File: src/rtl/gcd_controller.sv
// Control path for the 16-bit repeated-subtraction GCD datapath.
// Moore FSM with a saturating subtract-step counter that bounds every run.
module gcd_controller #(
    parameter int MAX_ITER = 65535,
    parameter int CNT_W    = 16
) (
    input  logic             clk,
    input  logic             rst,
    input  logic             start,
    input  logic             gt,
    input  logic             lt,
    input  logic             eq,
    output logic             LdA,
    output logic             LdB,
    output logic             sel1,
    output logic             sel2,
    output logic             sel_in,
    output logic             opa_req,
    output logic             opb_req,
    output logic             busy,
    output logic             done,
    output logic             err,
    output logic [CNT_W-1:0] iter_cnt
);

    // state  | meaning
    // IDLE   | waiting for start, all outputs low
    // LOAD_A | A <= data_in, operand A requested
    // LOAD_B | B <= data_in, operand B requested
    // CMP    | decide on datapath flags and the iteration cap
    // SUB_A  | A <= A - B
    // SUB_B  | B <= B - A
    // DONE   | result frozen in A (== B)
    // ERR    | iteration cap hit or no compare flag set
    typedef enum logic [2:0] {
        S_IDLE, S_LOAD_A, S_LOAD_B, S_CMP, S_SUB_A, S_SUB_B, S_DONE, S_ERR
    } state_t;

    localparam logic [CNT_W-1:0] LP_MAX = CNT_W'(MAX_ITER);

    state_t           r_state;
    state_t           w_state_nxt;
    logic [CNT_W-1:0] r_iter_cnt;
    logic             w_at_cap;

    assign w_at_cap = (r_iter_cnt == LP_MAX);
    assign iter_cnt = r_iter_cnt;

    // Counter clears on entry to LOAD_A so it already reads 0 while loading.
    always_ff @(posedge clk) begin
        if (rst) begin
            r_state    <= S_IDLE;
            r_iter_cnt <= '0;
        end else begin
            r_state <= w_state_nxt;
            if (w_state_nxt == S_LOAD_A)
                r_iter_cnt <= '0;
            else if ((r_state == S_SUB_A || r_state == S_SUB_B) && !w_at_cap)
                r_iter_cnt <= r_iter_cnt + 1'b1;
        end
    end

    always_comb begin
        w_state_nxt = r_state;
        case (r_state)
            S_IDLE:   if (start) w_state_nxt = S_LOAD_A;
            S_LOAD_A: w_state_nxt = S_LOAD_B;
            S_LOAD_B: w_state_nxt = S_CMP;
            S_CMP: begin
                if (eq)            w_state_nxt = S_DONE;
                else if (w_at_cap) w_state_nxt = S_ERR;
                else if (gt)       w_state_nxt = S_SUB_A;
                else if (lt)       w_state_nxt = S_SUB_B;
                else               w_state_nxt = S_ERR;
            end
            S_SUB_A:  w_state_nxt = S_CMP;
            S_SUB_B:  w_state_nxt = S_CMP;
            S_DONE:   if (start) w_state_nxt = S_LOAD_A;
            S_ERR:    if (start) w_state_nxt = S_LOAD_A;
            default:  w_state_nxt = S_IDLE;
        endcase
    end

    always_comb begin
        LdA     = 1'b0;
        LdB     = 1'b0;
        sel1    = 1'b0;
        sel2    = 1'b0;
        sel_in  = 1'b0;
        opa_req = 1'b0;
        opb_req = 1'b0;
        busy    = 1'b0;
        done    = 1'b0;
        err     = 1'b0;
        case (r_state)
            S_LOAD_A: begin
                LdA = 1'b1; sel_in = 1'b1; opa_req = 1'b1; busy = 1'b1;
            end
            S_LOAD_B: begin
                LdB = 1'b1; sel_in = 1'b1; opb_req = 1'b1; busy = 1'b1;
            end
            S_CMP:    busy = 1'b1;
            S_SUB_A: begin
                LdA = 1'b1; sel2 = 1'b1; busy = 1'b1;
            end
            S_SUB_B: begin
                LdB = 1'b1; sel1 = 1'b1; busy = 1'b1;
            end
            S_DONE:   done = 1'b1;
            S_ERR: begin
                done = 1'b1; err = 1'b1;
            end
            default: ;
        endcase
    end

endmodule

File: config.mk
export PLATFORM = ihp-sg13g2
export DESIGN_NAME = gcd_controller
export DESIGN_NICKNAME = d
export VERILOG_FILES = /design/src/rtl/gcd_controller.sv
export SDC_FILE = /design/constraint.sdc
export NUM_CORES = 1
export LEC_CHECK = 0
export BUFFER_PORTS_ARGS = -buffer_cell sg13g2_buf_4
export CAP_MARGIN = 15
export CORE_AREA = 20 20 83 86
export DETAILED_ROUTE_END_ITERATION = 8
export DIE_AREA = 0 0 103 106
export HOLD_SLACK_MARGIN = 0.05
export PLACE_DENSITY = 0.79
export SLEW_MARGIN = 20
export SYNTH_ARGS = -nofsm -noshare
export SYNTH_HDL_FRONTEND = slang
export SYNTH_SLANG_ARGS = --single-unit
File: constraint.sdc
create_clock -name clk -period 3.1 [get_ports clk]
set_clock_uncertainty 0.2 [all_clocks]
set_input_delay 0.465 -clock clk [delete_from_list [all_inputs] [get_ports clk]]
set_output_delay 0.465 -clock clk [all_outputs]
set_load 0.02 [all_outputs]
### Yosys cells after proc, flatten, opt, wreduce, memory -nomap -nowiden

Index checks and enable logic that the tools add are counted.

| storage, ports and cells | value |
|---|---|
| memories kept | 0 |
| input bits | 6 |
| latch bits | 0 |
| output and inout bits | 26 |
| flip-flop bits (word level) | 19 |
| RAM bits | 0 |
| ROM bits | 0 |
| word-level logic and storage cells | 40 |

| operators by class | value |
|---|---|
| equality and inequality tests | 9 |
| div/mod/pow operators | 0 |
| bitwise logic cells | 0 |
| muxes and demuxes | 16 |
| shift-type cells | 0 |
| $add $sub $neg | 1 |
| order comparisons | 0 |
| reduce and logical (&&, ||, !) cells | 12 |
| $mul | 0 |

Operator list:

| operator | number |
|---|---|
| 16-bit by 1-bit adder with 16-bit output, second input constant | 1 |
| 16-bit equality test, second input constant | 1 |
| 3-bit equality test, second input constant | 4 |
| 3-bit one-hot mux with 4 select lines | 1 |
| 1-bit two-way mux | 10 |
| 2-bit OR reduction | 5 |
| 2-bit two-way mux | 4 |
| 3-bit by 1-bit equality test with 1-bit output, second input constant | 2 |
| 3-bit by 2-bit equality test with 1-bit output, second input constant | 2 |
| 3-bit OR reduction | 2 |
| 5-bit OR reduction | 1 |
| 3-bit zero test | 1 |
| 3-bit two-way mux | 1 |
| 1-bit logical AND | 1 |
| 1-bit zero test | 1 |
| 1-bit logical OR | 1 |

### Longest topological paths before layout

Gate-level depths: netlist of run 1.

| logic depth | value |
|---|---|
| word-level depth | 7 |
| depth in mapped cells | 7 |
| gate-level depth less buffers | 5 |

### Least setup slack after synthesis of run 1

No wires, ideal clock.

| path | value |
|---|---|
| path type | register -> output |
| from | reg r_state[2] |
| to | out LdB |
| arrival time | 0.718 ns |
| slack | 1.717 ns |
| cell stages (with the launch flop) | 5 |
| path buffers | 0 |
| cells stage by stage | dfrbpq_1 nor2b_2 and2_1 nor2_1 inv_1 |

| between the ends | value |
|---|---|
| longest elaborated chain between the ends | 3 |
| elaborated cells between the ends (all ways) | 4 |
| classes of those cells | eq/ne (2); mux (1); reduce/logical (1) |

Ends and longest elaborated chain:

| item | RTL line | text |
|---|---|---|
| start: declaration | 41 | `state_t r_state;` |
| start signal: assignment | 55 | `r_state <= w_state_nxt;` |
| 3-bit equality test or 3-bit by 2-bit equality test with 1-bit output (tied branches) | 95 | `case (r_state)` |
| 2-bit OR reduction (no line) (*) | -- |  |
| 1-bit two-way mux (*) | 95 |  |
| end: declaration | 14 | `output logic LdB,` |

Mark *: on every way between the ends. The rest lies on a longest branch, timed or not.

### Worst setup path after layout of run 1

| path | value |
|---|---|
| from | reg r_state[0] |
| to | out LdA |

| between the ends | value |
|---|---|
| longest elaborated chain between the ends | 3 |
| elaborated cells between the ends (all ways) | 4 |
| classes of those cells | eq/ne (2); mux (1); reduce/logical (1) |

Ends and longest elaborated chain:

| item | RTL line | text |
|---|---|---|
| 3-bit equality test or 3-bit by 1-bit equality test with 1-bit output (tied branches) | 95 |  |
| 2-bit OR reduction (no line) (*) | -- |  |
| 1-bit two-way mux (*) | 95 |  |
| end: declaration | 13 | `output logic LdA,` |

Marks and branches as above.

==> results of run 1 <==
[per-layer routing]
metal   wire (µm)  track usage [%]  vias to the layer above  part of all wire (%)
Metal1          -                -                      557                     -
Metal2       2424            16.05                      467                    59
Metal3       1654            7.933                       10                    40
Metal4         33                0                        0                  0.80
Metal5          0                0                        -                     0
[through the flow]
step           power [mW]  util [%]  area, µm²
6_report           0.4752     70.29       2653
5_1_grt            0.4904     70.29       2653
4_1_cts            0.4765     70.29       2653
3_5_place_dp       0.3915     68.94       2602
3_3_place_gp       0.3895     68.94       2602
2_1_floorplan      0.3686         -       2174
[worst reg2reg max path: stages (launching register included)]
cell	delay, ps
dfrbpq_1	250
nand4_1	230
nor4_2	250
buf_1	180
buf_1	150
a21oi_2	80
o21ai_1	90
nor2b_1	120
[how the worst max path moves through the flow]
stage                              start                     to
2_1_floorplan      r_state[2]$_SDFF_PP0_                    LdB
3_3_place_gp   iter_cnt[11]$_SDFFE_PP0P_  r_state[0]$_SDFF_PP0_
3_5_place_dp   iter_cnt[11]$_SDFFE_PP0P_  r_state[0]$_SDFF_PP0_
4_1_cts            r_state[2]$_SDFF_PP0_                    LdB
5_1_grt            r_state[2]$_SDFF_PP0_                    LdB
6_report           r_state[0]$_SDFF_PP0_                    LdA
[placed cells by master (no fill, tap or decap), drive strengths merged]
cell type	instances
buf	42
nor2	20
dfrbpq	19
tiehi	19
inv	12
xnor2	12
nand2	11
a21oi	11
and2	10
nor3	7
nor4	6
o21ai	5
nand4	5
nor2b	4
nand3	3
and4	1
nand3b	1
a221oi	1
a21o	1
or3	1
[area by class of cell]
type / count / area [µm²] / share of cell area, %
Clock buffer: 5 / 45.36 / 1.710
Clock inverter: 1 / 5.443 / 0.2052
Inverter: 11 / 59.88 / 2.257
Multi-Input combinational cell: 99 / 979.8 / 36.94
Sequential cell: 19 / 930.8 / 35.09
Tie cell: 19 / 137.9 / 5.198
Timing Repair Buffer: 37 / 493.5 / 18.60
[sequential cells by signal, summed over array words and instances (netlist names)]
| register | count |
|---|---|
| r_state | 3 |
| iter_cnt | 16 |
[logic make-up after synthesis]
family / count (synthesis) / synth area share (%)
DFF: 19 / 45.56
AOI/OAI and AO/OA: 18 / 8.703
xor gates and xnor gates: 12 / 8.526
buffers and inverters: 17 / 6.128
other: 1 / 0.3552
and+or+nand+nor: 69 / 30.73
[power groups by stage]
stage	Sequential, mW	Combinational (mW)	Clock (mW)
2_1_floorplan	0.341	0.0276	0
3_3_place_gp	0.342	0.0470	0
3_5_place_dp	0.343	0.0490	0
4_1_cts	0.336	0.0494	0.0906
5_1_grt	0.336	0.0550	0.0992
6_report	0.337	0.0494	0.0892
==> impl_metrics.env, run 1 <==
export IMPL_startpoint_type="register"
export IMPL_clock_sinks=19
export IMPL_place_ws_ps=1457
export IMPL_yosysWarnings=1
export IMPL_required_ps=2430
export IMPL_outcome="finished, final reports clean"
export IMPL_dr_pass1_iters=4
export IMPL_p_sw_share_pct=18.50
export IMPL_whs_ps=121.7
export IMPL_reg2reg_depth=7
export IMPL_htreeDepth=2
export IMPL_crit_chain="buf_1 -> nor2b_1 -> nand2_1 -> o21ai_1 -> buf_4"
export IMPL_postSynthCellCount=136
export IMPL_drt_iter0_markers=56
export IMPL_seqPwrFrac_pct=70.8
export IMPL_reg2reg_to="r_state[0]$_SDFF_PP0_"
export IMPL_grt_total_usage_pct=5.683
export IMPL_yosys_top_cells_area="dfrbpq_1, xnor2_1, nor2_1, a21oi_1, and2_1"
export IMPL_hold_end="iter_cnt[7]$_SDFFE_PP0P_"
export IMPL_dp_hpwl_mm=3.335
export IMPL_dp_cells=185
export IMPL_synth_ff_type="dfrbpq_1"
export IMPL_grt_max_degree=9
export IMPL_wl_mm=4.112
export IMPL_max_slew_margin_pct=89.14
export IMPL_period_minus_slack_ps=1691
export IMPL_critPathCaptureType="output pin"
export IMPL_initial_core_util_pct=54.13
export IMPL_io_buffers=31
export IMPL_cts_root_buf="buf_2"
export IMPL_fin_crit_sh_pct=54.56
export IMPL_clock_latency_ps=210
export IMPL_setup_tns_ps=0
export IMPL_grt_overflow_total=0
export IMPL_avgSynthCellArea_um2=15.02
export IMPL_yosysSeqAreaShare_pct=45.56
export IMPL_die_area_um2=10920
export IMPL_cts_buffers=5
export IMPL_cts_tree="done"
export IMPL_route_detailed_drc=0
export IMPL_antenna_found_initial=0
export IMPL_yosys_top_cells_count="dfrbpq_1, nor2_1, xnor2_1"
export IMPL_hold_violations=0
export IMPL_drv_slew=0
export IMPL_hp_class="register to register"
export IMPL_fin_ws_ps=1409
export IMPL_regToRegSetupSlack_ps=1440
export IMPL_power_frac_comb_pct=10.4
export IMPL_yosysUniqueCellTypes=27
export IMPL_critPathMaxFanout=5
export IMPL_hold_depth=2
export IMPL_post_cts_resized=0
export IMPL_crit_type="register to output pin"
export IMPL_drive_gt1_share_pct=21.47
export IMPL_power_internal_uw=387.2
export IMPL_ys_seq_elements=19
export IMPL_power_density_nw_per_um2=179.1
export IMPL_area_growth_pct=29.84
export IMPL_diodes=0
export IMPL_grt_pass1_vias=1051
export IMPL_viasPerCell=5.414
export IMPL_hp_start="iter_cnt[7]$_SDFFE_PP0P_"
export IMPL_stdcell_count=191
export IMPL_worst_pin_slew_ps=272.3
export IMPL_critPathBufInv=2
export IMPL_cts_buffer_depth=2
export IMPL_cts_setup_buffers=0
export IMPL_cp_slowest_cell="dfrbpq_1"
export IMPL_clock_fmax_mhz=591.2
export IMPL_cp_num_cells=5
export IMPL_rsz0062_at_grt="no"
export IMPL_path_clk_slew_ps=70
export IMPL_routabilityCongestion=0.5478
export IMPL_crit_path_max_incr_delay_ps=240
export IMPL_vias=1034
export IMPL_power_clock_fraction_pct=18.8
export IMPL_wl_per_cell_um=21.53
export IMPL_irDropWorstVdd_mv=1.530
export IMPL_die_y_um=106
export IMPL_nFillCells=204
export IMPL_critPathTopFamily="buffers and inverters"
export IMPL_cp_arrival_ps=1030
export IMPL_netlist_area_um2=2043
export IMPL_fp_row_count=16
export IMPL_detail_route_antenna_nets=0
export IMPL_fp_coreArea_um2=3774
export IMPL_die_x_um=103
export IMPL_n_tap_cell=0
export IMPL_yosys_area_top_type_share_pct=45.56
export IMPL_holdBufCountCts=0
export IMPL_drv_fanout=0
export IMPL_p_leak_nw=80.78
export IMPL_yosysTopAreaCell="dfrbpq_1"
export IMPL_final_nets=198
export IMPL_ios=32
export IMPL_finalSetupViolCount=0
export IMPL_rr_startpoint="iter_cnt[11]$_SDFFE_PP0P_"
export IMPL_grt_pass1_wl_mm=6.717
export IMPL_cap_violations=0
export IMPL_switchingPower_uw=87.93
No activity file was read; power rests on OpenSTA's default activity.
==> inputs of run 2 (changes only) <==
--- a/config.mk
+++ b/config.mk
@@ -7,11 +7,11 @@
 export LEC_CHECK = 0
 export BUFFER_PORTS_ARGS = -buffer_cell sg13g2_buf_4
 export CAP_MARGIN = 15
-export CORE_AREA = 20 20 83 86
+export CORE_MARGIN = 20
+export CORE_UTILIZATION = 53
 export DETAILED_ROUTE_END_ITERATION = 8
-export DIE_AREA = 0 0 103 106
 export HOLD_SLACK_MARGIN = 0.05
-export PLACE_DENSITY = 0.79
+export PLACE_DENSITY = 0.8
 export SLEW_MARGIN = 20
 export SYNTH_ARGS = -nofsm -noshare
 export SYNTH_HDL_FRONTEND = slang
==> constraint.sdc (replaced) <==
create_clock -name clk -period 1.75 [get_ports clk]
set_clock_uncertainty 0.2 [all_clocks]
set_input_delay 0.2625 -clock clk [delete_from_list [all_inputs] [get_ports clk]]
set_output_delay 0.2625 -clock clk [all_outputs]
set_load 0.02 [all_outputs]
==> impl_metrics.env, run 2 (synthesis gave the netlist of run 1 again) <==
export IMPL_final_nets=199
export IMPL_initial_core_util_pct=58.19
export IMPL_crit_path_max_incr_delay_ps=280
export IMPL_cts_buffer_depth=2
export IMPL_cts_root_buf="buf_2"
export IMPL_crit_type="register to register"
export IMPL_drt_iter0_markers=73
export IMPL_cts_tree="done"
export IMPL_grt_overflow_total=0
export IMPL_routabilityCongestion=0.5071
export IMPL_grt_pass1_vias=1005
export IMPL_clock_fmax_mhz=664.0
export IMPL_cap_violations=0
export IMPL_period_minus_slack_ps=1506
export IMPL_ios=32
export IMPL_fp_row_count=15
export IMPL_nFillCells=165
export IMPL_route_detailed_drc=0
export IMPL_wl_per_cell_um=20.33
export IMPL_largest_reg_flops=16
export IMPL_cp_arrival_ps=1380
export IMPL_grt_max_degree=9
export IMPL_multiInputGateArea_um2=979.8
export IMPL_grt_pass1_wl_mm=6.458
export IMPL_worst_pin_slew_ps=257.9
export IMPL_die_x_um=102.1
export IMPL_grt_total_usage_pct=5.545
export IMPL_detail_route_antenna_nets=0
export IMPL_die_area_um2=10420
export IMPL_final_common_cell="buf_4"
export IMPL_power_density_nw_per_um2=312.8
export IMPL_area_growth_pct=30.64
export IMPL_viasPerCell=5.266
export IMPL_reg2reg_depth=5
export IMPL_hold_violations=0
export IMPL_wl_mm=3.903
export IMPL_fp_coreArea_um2=3511
export IMPL_outcome="finished, final reports clean"
export IMPL_hp_class="input pin to register"
export IMPL_n_tap_cell=0
export IMPL_hold_depth=3
export IMPL_drv_fanout=0
export IMPL_die_y_um=102.1
export IMPL_dr_pass1_iters=4
export IMPL_required_ps=1620
export IMPL_post_cts_resized=0
export IMPL_layout_common_cells="buf_4, nor2_1, dfrbpq_1, tiehi"
export IMPL_layout_area_seq_um2=930.8
export IMPL_power_uw=835.0
export IMPL_setup_tns_ps=0
export IMPL_clock_latency_ps=190
export IMPL_drv_slew=0
export IMPL_finalSetupViolCount=0
export IMPL_p_leak_nw=66.14
export IMPL_critPathMaxFanout=8
export IMPL_diodes=0
export IMPL_dp_cells=185
export IMPL_vias=1011
export IMPL_max_slew_margin_pct=89.71
export IMPL_htreeDepth=2
export IMPL_clock_sinks=19
export IMPL_rsz0062_at_grt="no"
export IMPL_stdcell_count=192
export IMPL_fin_crit_sh_pct=86.06
export IMPL_irDropWorstVdd_mv=3.025
export IMPL_path_clk_slew_ps=60
export IMPL_antenna_found_initial=0
export IMPL_crit_chain="nor2b_2 -> nand4_1 -> nor4_1 -> xnor2_1 -> nor2_1"
export IMPL_cp_slowest_cell="nand4_1"
export IMPL_drive_gt1_share_pct=21.35
export IMPL_critPathCaptureType="register"
export IMPL_io_buffers=31
export IMPL_startpoint_type="register"
export IMPL_cts_buffers=5
export IMPL_dp_hpwl_mm=3.172
==> run 2: cell types whose count changed in the layout (fill, tap and decap cells not counted) <==
cell | previous run | this run
dlygate4sd3_1 | 0 | 1
==> run 2: critical path, delay by kind of cell, from the launching register on <==
kind,cells,cell delay [ps]
flops,1,260
xor+xnor,1,140
simple gates,4,780
==> run 2: final cells by class <==
type	instances	area share [%]
Timing Repair Buffer	38	19.10
Tie cell	19	5.167
Clock buffer	5	1.700
Inverter	11	2.243
Sequential cell	19	34.87
Clock inverter	1	0.2039
Multi-Input combinational cell	99	36.71
==> run 2: power by group <==
| part | internal [mW] | switching, mW |
|---|---|---|
| clock | 0.0585 | 0.0925 |
| combinational | 0.0380 | 0.0499 |
| sequential | 0.591 | 0.00506 |
==> run 2: repair_timing <==
action | CTS | global route
setup buffers | 0 | 0
hold buffers | 1 | 0
endpoints found under the hold margin | 3 | 0
==> run 2: worst paths after layout <==
check	slack, ps	endpoint	from
worst max-delay path	240	iter_cnt[12]$_SDFFE_PP0P_	r_state[2]$_SDFF_PP0_
worst min-delay path	90	r_state[2]$_SDFF_PP0_	start
worst max register to register	240	iter_cnt[12]$_SDFFE_PP0P_	r_state[2]$_SDFF_PP0_
worst min register to register	130	iter_cnt[7]$_SDFFE_PP0P_	iter_cnt[7]$_SDFFE_PP0P_
==> run 2: per-stage QoR <==
stage | hold WS, ps | utilization (%) | instance area [µm²] | setup WS (ps)
after floorplan | 115.3 | - | 2174 | 390.1
after global placement | 103.3 | 74.11 | 2602 | 311.8
after detailed placement | 118.8 | 74.11 | 2602 | 302.1
after CTS | 82.89 | 76.02 | 2669 | 229.0
after global routing | 76.06 | 76.02 | 2669 | 133.1
final | 87.72 | 76.02 | 2669 | 243.9
==> run 2: metal layers <==
metal	wire length (µm)	track usage (%)	part of all wire (%)
Metal5	0	0	0
Metal2	2292	15.13	59
Metal4	28	0	0.72
Metal3	1582	8.003	41
==> inputs of run 3 (changes only) <==
==> constraint.sdc (replaced) <==
create_clock -name clk -period 1.65 [get_ports clk]
set_clock_uncertainty 0.2 [all_clocks]
set_input_delay 0.2475 -clock clk [delete_from_list [all_inputs] [get_ports clk]]
set_output_delay 0.2475 -clock clk [all_outputs]
set_load 0.02 [all_outputs]
==> impl_metrics.env, run 3 (synthesis gave the netlist of run 1 again) <==
export IMPL_outcome="finished, final reports clean"
export IMPL_htreeDepth=2
export IMPL_hp_start="start"
export IMPL_final_util_pct=76.02
export IMPL_grt_max_degree=9
export IMPL_hold_violations=0
export IMPL_dr_pass1_iters=4
export IMPL_startpoint_type="register"
export IMPL_cp_slowest_cell="nand4_1"
export IMPL_drive_gt1_share_pct=21.35
export IMPL_largest_reg_flops=16
export IMPL_layout_common_cells="buf_4, nor2_1, dfrbpq_1, tiehi"
export IMPL_routabilityCongestion=0.5074
export IMPL_viasPerCell=5.359
export IMPL_cap_violations=0
export IMPL_antenna_found_initial=0
export IMPL_fin_crit_sh_pct=91.14
export IMPL_drv_fanout=0
export IMPL_die_area_um2=10420
export IMPL_clock_fmax_mhz=665.0
export IMPL_grt_pass1_vias=1029
export IMPL_finalSetupViolCount=0
export IMPL_fp_row_count=15
export IMPL_worst_pin_slew_ps=262.1
export IMPL_final_common_cell="buf_4"
export IMPL_max_slew_margin_pct=89.55
export IMPL_clock_latency_ps=190
export IMPL_route_detailed_drc=0
export IMPL_nFillCells=157
export IMPL_final_nets=199
export IMPL_critPathTopFamily="simple AND/OR/NAND/NOR gates"
export IMPL_fp_coreArea_um2=3511
export IMPL_grt_pass1_wl_mm=6.494
export IMPL_ios=32
export IMPL_hp_class="input pin to register"
export IMPL_reg2reg_to="iter_cnt[13]$_SDFFE_PP0P_"
export IMPL_n_tap_cell=0
export IMPL_path_clk_slew_ps=60
export IMPL_vias=1029
export IMPL_holdBufCountCts=1
export IMPL_initial_core_util_pct=58.19
export IMPL_area_growth_pct=30.64
export IMPL_multiInputGateArea_um2=979.8
export IMPL_reg2reg_depth=5
export IMPL_layout_area_seq_um2=930.8
export IMPL_detail_route_antenna_nets=0
export IMPL_rsz0062_at_grt="no"
export IMPL_drt_iter0_markers=67
export IMPL_dp_hpwl_mm=3.327
export IMPL_crit_type="register to register"
export IMPL_grt_overflow_total=0
export IMPL_critPathMaxFanout=8
export IMPL_cts_root_buf="buf_2"
export IMPL_period_minus_slack_ps=1504
export IMPL_io_buffers=31
export IMPL_crit_path_max_incr_delay_ps=270
export IMPL_diodes=0
export IMPL_cts_buffer_depth=2
export IMPL_wl_mm=3.981
export IMPL_cts_buffers=5
export IMPL_drv_slew=0
export IMPL_post_cts_resized=0
export IMPL_regToRegSetupSlack_ps=150
export IMPL_cts_setup_buffers=0
export IMPL_cts_tree="done"
export IMPL_power_density_nw_per_um2=329.8
export IMPL_wl_per_cell_um=20.73
export IMPL_hold_depth=3
export IMPL_setup_tns_ps=0
export IMPL_grt_total_usage_pct=5.554
export IMPL_irDropWorstVdd_mv=2.392
export IMPL_required_ps=1510
export IMPL_critPathCaptureType="register"
export IMPL_hold_end="r_state[1]$_SDFF_PP0_"
export IMPL_critPathBufInv=0
export IMPL_rr_startpoint="r_state[2]$_SDFF_PP0_"
export IMPL_die_x_um=102.1
export IMPL_p_leak_nw=67.72
export IMPL_crit_chain="nor2b_2 -> nand4_1 -> nor4_1 -> xnor2_1 -> nor2_1"
export IMPL_cp_arrival_ps=1360
export IMPL_die_y_um=102.1
export IMPL_clock_sinks=19
run 3: cell counts in the layout (fill, tap and decap cells not counted):
Identical to the previous run, type by type.
run 3: report_power, final:
part | total (mW) | switching, mW | internal [mW]
clock | 0.154 | 0.0915 | 0.0620
sequential | 0.632 | 0.00495 | 0.627
combinational | 0.0947 | 0.0543 | 0.0403
total | 0.880 | 0.151 | 0.730
run 3: worst max-delay path by stage:
stage,start,to,slack (ps),depth (start not counted)
finish,r_state[2]$_SDFF_PP0_,iter_cnt[13]$_SDFFE_PP0P_,150,5
floorplan,iter_cnt[11]$_SDFFE_PP0P_,r_state[0]$_SDFF_PP0_,290,6
global route,r_state[2]$_SDFF_PP0_,iter_cnt[13]$_SDFFE_PP0P_,60,5
detailed placement,r_state[2]$_SDFF_PP0_,iter_cnt[13]$_SDFFE_PP0P_,180,5
CTS,r_state[2]$_SDFF_PP0_,iter_cnt[13]$_SDFFE_PP0P_,150,5
global placement,r_state[2]$_SDFF_PP0_,iter_cnt[12]$_SDFFE_PP0P_,210,5
run 3: layout make-up:
cell class | instances | share of cell area [%]
clock inverters | 1 | 0.2039
repair buffers | 38 | 19.10
multi-input cells | 99 | 36.71
flip-flops and latches | 19 | 34.87
clock buffers | 5 | 1.700
tie cells | 19 | 5.167
inverters | 11 | 2.243
run 3: per-layer routing:
metal	wire (µm)	share of wire, %	vias up	global-route usage, %
Metal1	-	-	561	-
Metal2	2344	59	454	15.09
Metal3	1587	40	14	8.071
Metal4	50	1.3	0	0
Metal5	0	0	-	0
run 3: worst min-delay path, cell delays in order:
cell and delay, ps:
buf_4 70, and2_1 80, nor4_1 40
run 3: per-stage QoR:
stage	hold WS [ps]	worst slack (ps)	instance area, µm²	power [mW]	instances
after floorplan	100.3	290.1	2174	0.6925	154
final	84.91	146.2	2669	0.8804	192
after global placement	105.3	209.6	2602	0.7330	185
after global routing	73.37	57.69	2669	0.9076	192
after CTS	79.09	150.0	2669	0.8848	192
after detailed placement	107.7	181.3	2602	0.7347	185
